===== src/rtl/register_file_wb.sv =====
// Architectural integer register file for the RV32I pipeline.
// Write side driven by writeback, two bypassed combinational read ports for decode.
module register_file_wb #(
    parameter int XLEN = 32,
    parameter int NREG = 32
) (
    input  logic            clk,
    input  logic            rst,
    input  logic            RegWriteW,
    input  logic [4:0]      RdW,
    input  logic [XLEN-1:0] ResultW,
    input  logic [4:0]      Rs1D,
    input  logic [4:0]      Rs2D,
    output logic [XLEN-1:0] RD1D,
    output logic [XLEN-1:0] RD2D,
    output logic [31:0]     wb_count,
    output logic            wb_valid_q,
    output logic [4:0]      wb_rd_q
);

    logic [XLEN-1:0] regs_q [1:NREG-1];
    logic [31:0]     cnt_q;
    logic [31:0]     cnt_d;
    logic            commit;

    // A write to x0 is architecturally a no-op.
    assign commit = RegWriteW && (RdW != 5'd0);
    assign cnt_d  = cnt_q + 32'd1;
    assign wb_count = cnt_q;

    // Register array: reset wins over a write in the same cycle; x0 is never stored.
    always_ff @(posedge clk) begin
        for (int i = 1; i < NREG; i++) begin
            if (rst) begin
                regs_q[i] <= '0;
            end else if (commit && (RdW == 5'(i))) begin
                regs_q[i] <= ResultW;
            end
        end
    end

    // Commit counter and last-write debug flags.
    always_ff @(posedge clk) begin
        if (rst) begin
            cnt_q      <= '0;
            wb_valid_q <= 1'b0;
            wb_rd_q    <= '0;
        end else begin
            wb_valid_q <= commit;
            if (commit) begin
                cnt_q   <= cnt_d;
                wb_rd_q <= RdW;
            end
        end
    end

    // Read ports: x0 reads zero, a same-cycle commit to the index bypasses the array.
    always_comb begin
        RD1D = '0;
        RD2D = '0;
        for (int i = 1; i < NREG; i++) begin
            if (Rs1D == 5'(i)) begin
                RD1D = regs_q[i];
            end
            if (Rs2D == 5'(i)) begin
                RD2D = regs_q[i];
            end
        end
        if (commit && (RdW == Rs1D)) begin
            RD1D = ResultW;
        end
        if (commit && (RdW == Rs2D)) begin
            RD2D = ResultW;
        end
    end

endmodule

===== config.mk =====
export PLATFORM = ihp-sg13g2
export DESIGN_NAME = register_file_wb
export DESIGN_NICKNAME = d
export VERILOG_FILES = /design/src/rtl/register_file_wb.sv
export SDC_FILE = /design/constraint.sdc
export NUM_CORES = 2
export LEC_CHECK = 0
export BUFFER_PORTS_ARGS = -buffer_cell sg13g2_buf_2
export CAP_MARGIN = 40
export CORE_MARGIN = 20
export CORE_UTILIZATION = 45
export CTS_CLUSTER_SIZE = 7
export DETAILED_ROUTE_END_ITERATION = 12
export PLACE_DENSITY_LB_ADDON = 0.08
export SLEW_MARGIN = 25
export SYNTH_ARGS = -nofsm -noshare
export SYNTH_HDL_FRONTEND = slang
export SYNTH_SLANG_ARGS = --single-unit

===== constraint.sdc =====
create_clock -name clk -period 2.8 [get_ports clk]
set_clock_uncertainty 0.2 [all_clocks]
set_input_delay 0.7 -clock clk [delete_from_list [all_inputs] [get_ports clk]]
set_output_delay 0.7 -clock clk [all_outputs]
set_load 0.05 [all_outputs]

==> Word-level counts from Yosys, hierarchy flattened <==
Memories as Yosys holds them, arrays and structs flattened.
Cells that the tools add are included.
{ "word_totals": {"wordCells": 356, "romBits": 0, "memories": 1, "latch_bits": 0, "out_inout_bits": 102, "reg_bits": 38, "mem_bits_rw": 992} }
{ "memory_table": {"columns": ["memory", "words", "width", "read_ports", "rd_clocked_by_memory_dff", "wr", "line", "source"], "rows": [
  ["regs_q", 31, 32, 31, 0, 31, "21", "logic [XLEN-1:0] regs_q [1:NREG-1];"]
]} }
{ "classes": {"n_bitwise": 31, "multipliers": 0, "addsub": 1, "order_cmp": 0, "n_div": 0, "reduce_logical": 35, "n_eq_ne": 95, "n_mux": 190, "shift": 0} }
{ "op_table": {"columns": ["cell", "n"], "rows": [
  ["2-to-1 mux 32 bit", 95],
  ["== test 5 bit (second input constant)", 48],
  ["== test 5 x 4 -> 1 bit (second input constant)", 24],
  ["2-to-1 mux 1 bit", 95],
  ["== test 5 x 3 -> 1 bit (second input constant)", 12],
  ["logical AND 1 bit", 34],
  ["adder 32 x 1 -> 32 bit (second input constant)", 1],
  ["OR 1 bit", 31],
  ["== test 5 x 2 -> 1 bit (second input constant)", 6],
  ["== test 5 x 1 -> 1 bit (second input constant)", 3],
  ["== test 5 bit", 2],
  ["nonzero test 5 bit", 1]
]} }

==> Depth between registers and ports, before layout <==
{ "logic_depth": {"depth_word": 33, "depth_mapped": 11} }

==> Worst setup path after synthesis <==
No wires, ideal clock.
{ "synth_path": {"path_kind": "input-to-output", "from": "in RdW[4]", "to": "out RD1D[30]", "t_arrival_ps": 1904, "path_slack_ps": -4, "stages": 10, "cell_sequence": "buf_8 -> or3_1 -> buf_4 -> o21ai_1 -> buf_4 -> or4_2 -> buf_8 -> and3_1 -> and4_1 -> a22oi_1"} }
{ "synth_between": {"elab_chain_cells": 4} }
{ "synth_lines": {"columns": ["element", "line", "source"], "rows": [
  ["start: declaration", "10", "input logic [4:0] RdW,"],
  ["nonzero test 5 bit", "27", "assign commit = RegWriteW && (RdW != 5'd0);"],
  ["logical AND 1 bit", "27", null],
  ["logical AND 1 bit *", "69", "if (commit && (RdW == Rs1D)) begin"],
  ["2-to-1 mux 32 bit *", "69", null],
  ["end: declaration", "14", "output logic [XLEN-1:0] RD1D,"]
]} }
Mark *: on every way between the ends. The rest lies on a longest branch, timed or not.

==> Worst setup path in the final report <==
{ "layout_path": {"from": "in Rs1D[3]", "to": "out RD1D[8]"} }
{ "layout_between": {"elab_chain_cells": 33} }
{ "layout_lines": {"columns": ["element", "line", "source"], "rows": [
  ["start: declaration", "12", "input logic [4:0] Rs1D,"],
  ["== test 5 x 1 -> 1 bit", "62", "if (Rs1D == 5'(i)) begin"],
  ["2-to-1 mux 32 bit (31 in a row)", "62", null],
  ["2-to-1 mux 32 bit *", "69", null]
]} }
Marked as above.

==> results.md <==
* Outcome: complete, but fails checks
* Failing checks: max-fanout violations, negative setup slack
* Tap cells at 0
* Most frequent cells in the layout: nand2_1 (1152), o21ai_1 (1038), nand2b_1 (1031)
* Seq/Total Area, Yosys at 0.447
* Leakage at approximately 7400 nW
* Slew Viols, Final at 0
* Syn avg cell area at roughly 16 um^2
* 1st-iter DRT viols at about 9000
* Leading cell type in the layout, fill and taps excluded: nand2_1
* Fmax at 312 MHz
* Finished Cell Area at roughly 150000 um^2
* Gpl congestion at 0.687
* Period utilization at 1.15
* Vias in the first global route at 63300
* Pwr/cell area at 261 nW/um^2
* Startpoint types: input pin
* Yosys warns at 2
* Remaining DRCs at 0
* Kind of critical path: in2out
* Initial antenna violation count at 2
* Tot Pwr at slightly below 40 mW
* Clk buf depth at 4
* TritonCTS clock tree: done
* Post-Synthesis Cells at 7158
* Worst-Skew Late Latency at about 0.44 ns
* Peak supply drop at 14.3 mV
* Root Driver: buf_16
* Max-Cap Viols at 0
* Max-fanout violation count at 3
* Worst endpoint data arrival time at 2.31 ns
* RSZ-0062 raised after global routing: true
* Critical path required time at 1.90 ns
* Worst hold margin at about 0.098 ns
* Num rows at about 130
* H-tree depth at 5
* Setup tns final at -19.51 ns
* Top_reg_cell synth: dfrbpq_1
* # nets final at 9794
* Total GRT Usage at 0.203
* Final setup vio count at 64
* Routed wire length at 484 mm
* Post-synthesis cell type count at 44
* Chip Width at around 540 um
* Core Util, Final at 0.606
* Min Tclk post-route at 3.21 ns
* Mapped Area at around 110000 um^2
* Pre-antenna DRT Iters at 8
* Worst-margin pin slew at 0.547 ns
* Final worst setup slack at -0.407 ns
* GRT Residual Overflow at 0
* TritonCTS Buffers at 197
* CTS Sinks at 1030
* Core area at between 200000 and 250000 um^2
* Clk slew on worst S/H paths at ~0.02 ns
* Share of layout cells above drive strength 1 at 0.174
* Relative slew slack at 0.782
* Largest net degree at the start of global routing at 17
* Seq cells post-synth at 1030
* Area grow syn2layout at 33.0%
* Crit. End Element: output port
* Antenna viol nets, final at 0
* Detailed placement HPWL at approximately 380 mm
* Starting Density at 0.455
* I/O Buffers at 151
* Hold Fails Final Rpt at 0
* Placed Area at between 100000 and 150000 um^2
* Avg WL per Cell at 49.5 um
* Die Ht at 541 um
* Total number of vias at approximately 70000
* Ports at 152
* Worst-path fanout max at 8
* Die area at around 300000 um^2
* Vias per cell at between 7 and 8
* Worst hold path type: reg2reg
* First-pass GRT wire length at 629 mm
==> Yosys cell counts, types with 2 or more instances <==
| master | instances | share of area |
|---|---|---|
| inv_1 | 61 | 0.0029 |
| and4_1 | 36 | 0.0046 |
| a21o_1 | 17 | 0.0019 |
| inv_2 | 4 | 0.00026 |
| dfrbpq_1 | 1030 | 0.45 |
| nand2b_2 | 3 | 0.00039 |
| nor4_1 | 48 | 0.0046 |
| nor3_2 | 17 | 0.0025 |
| a22oi_1 | 795 | 0.076 |
| xnor2_1 | 27 | 0.0035 |
| or3_1 | 6 | 0.00068 |
| nand3_1 | 156 | 0.013 |
| nand3b_1 | 20 | 0.0023 |
| buf_1 | 202 | 0.013 |
| nor2_1 | 177 | 0.011 |
| or2_1 | 23 | 0.0018 |
| a221oi_1 | 27 | 0.0035 |
| buf_2 | 153 | 0.012 |
| buf_16 | 13 | 0.0052 |
| mux2_1 | 180 | 0.029 |
| nand2_1 | 1168 | 0.075 |
| nor2b_1 | 33 | 0.0027 |
| nor2_2 | 16 | 0.0015 |
| a21oi_1 | 58 | 0.0047 |
| xor2_1 | 15 | 0.0019 |
| nand2b_1 | 1035 | 0.083 |
| mux4_1 | 5 | 0.0017 |
| and2_1 | 54 | 0.0043 |
| nor4_2 | 5 | 0.00096 |
| o21ai_1 | 1038 | 0.083 |
| nor3_1 | 82 | 0.0066 |
| buf_8 | 241 | 0.050 |
| and3_1 | 20 | 0.0023 |
| buf_4 | 233 | 0.030 |
| nand4_1 | 145 | 0.014 |
| nor2b_2 | 4 | 0.00045 |
| and4_2 | 2 | 0.00029 |
| nand2_2 | 3 | 0.00029 |
==> state kept, by name, summed over array words and instances, names as in the netlist <==
register	flops
wb_count	32
wb_valid_q	1
regs_q	992
wb_rd_q	5
==> final cells by class <==
cell class,count,area [um^2]
tie cells,1030,7480
multi-input cells,5219,50700
inverters,66,377
clock buffers,210,9530
fillers,12900,97800
clock inverters,1,5.44
diodes,8,43.5
flip-flops and latches,1030,50500
repair buffers,2200,31500
==> kinds of logic after synthesis <==
logic type,count (synthesis),share of synthesized area
buf+inv,908,0.114
compound gates,1936,0.170
other cells,1,0.0000643
xor+xnor,42,0.00540
flops,1030,0.447
mux,185,0.0306
simple gates,3056,0.233
==> per-stage QoR <==
step                      setup WS, ns  std cells
after CTS                       -0.326       9699
after detailed placement        -0.945       9255
after global routing            -0.466       9756
after floorplan                0.00440       8187
after global placement          -0.951       9254
final                           -0.407       9764
==> critical path, cell delays in order <==
cell	delay, ns
buf_16	0.07
buf_16	0.08
nand3b_1	0.22
buf_1	0.15
nor2_2	0.13
buf_8	0.11
buf_8	0.10
a22oi_1	0.09
nand2_1	0.07
nor4_2	0.04
a22oi_1	0.28
buf_8	0.17
buf_16	0.08
==> path summary, 6_finish.rpt <==
kind	start	endpoint	slack, ns	depth (start not counted)
hold / removal	wb_rd_q[3]$_SDFFE_PP0P_	wb_rd_q[3]$_SDFFE_PP0P_	0.1	2
hold reg to reg	wb_rd_q[3]$_SDFFE_PP0P_	wb_rd_q[3]$_SDFFE_PP0P_	0.1	2
setup / recovery	Rs1D[3]	RD1D[8]	-0.41	13
setup reg to reg	wb_count[1]$_SDFFE_PP0P_	wb_count[27]$_SDFFE_PP0P_	1.00	8
==> power breakdown <==
group	internal [mW]	switching (mW)	total, mW
Sequential	20.1	0.0975	20.2
Clock	10.9	5.31	16.2
Combinational	1.20	1.58	2.78
Total	32.2	6.98	39.2
==> per-layer routing <==
metal | GRT usage | up-vias | wire length [um]
Metal1 | - | 29800 | -
Metal2 | 0.433 | 32000 | 190000
Metal3 | 0.323 | 6708 | 206000
Metal4 | 0.0505 | 1162 | 71200
Metal5 | 0.0180 | - | 16500
==> timing repair <==
action                     CTS  global route
hold buffers                 0             0
gates resized for setup    764           254
pin swaps                  310           238
setup buffers              268            91
setup endpoints to repair   64            84
Note: power is estimated with default switching activity, not from simulation.
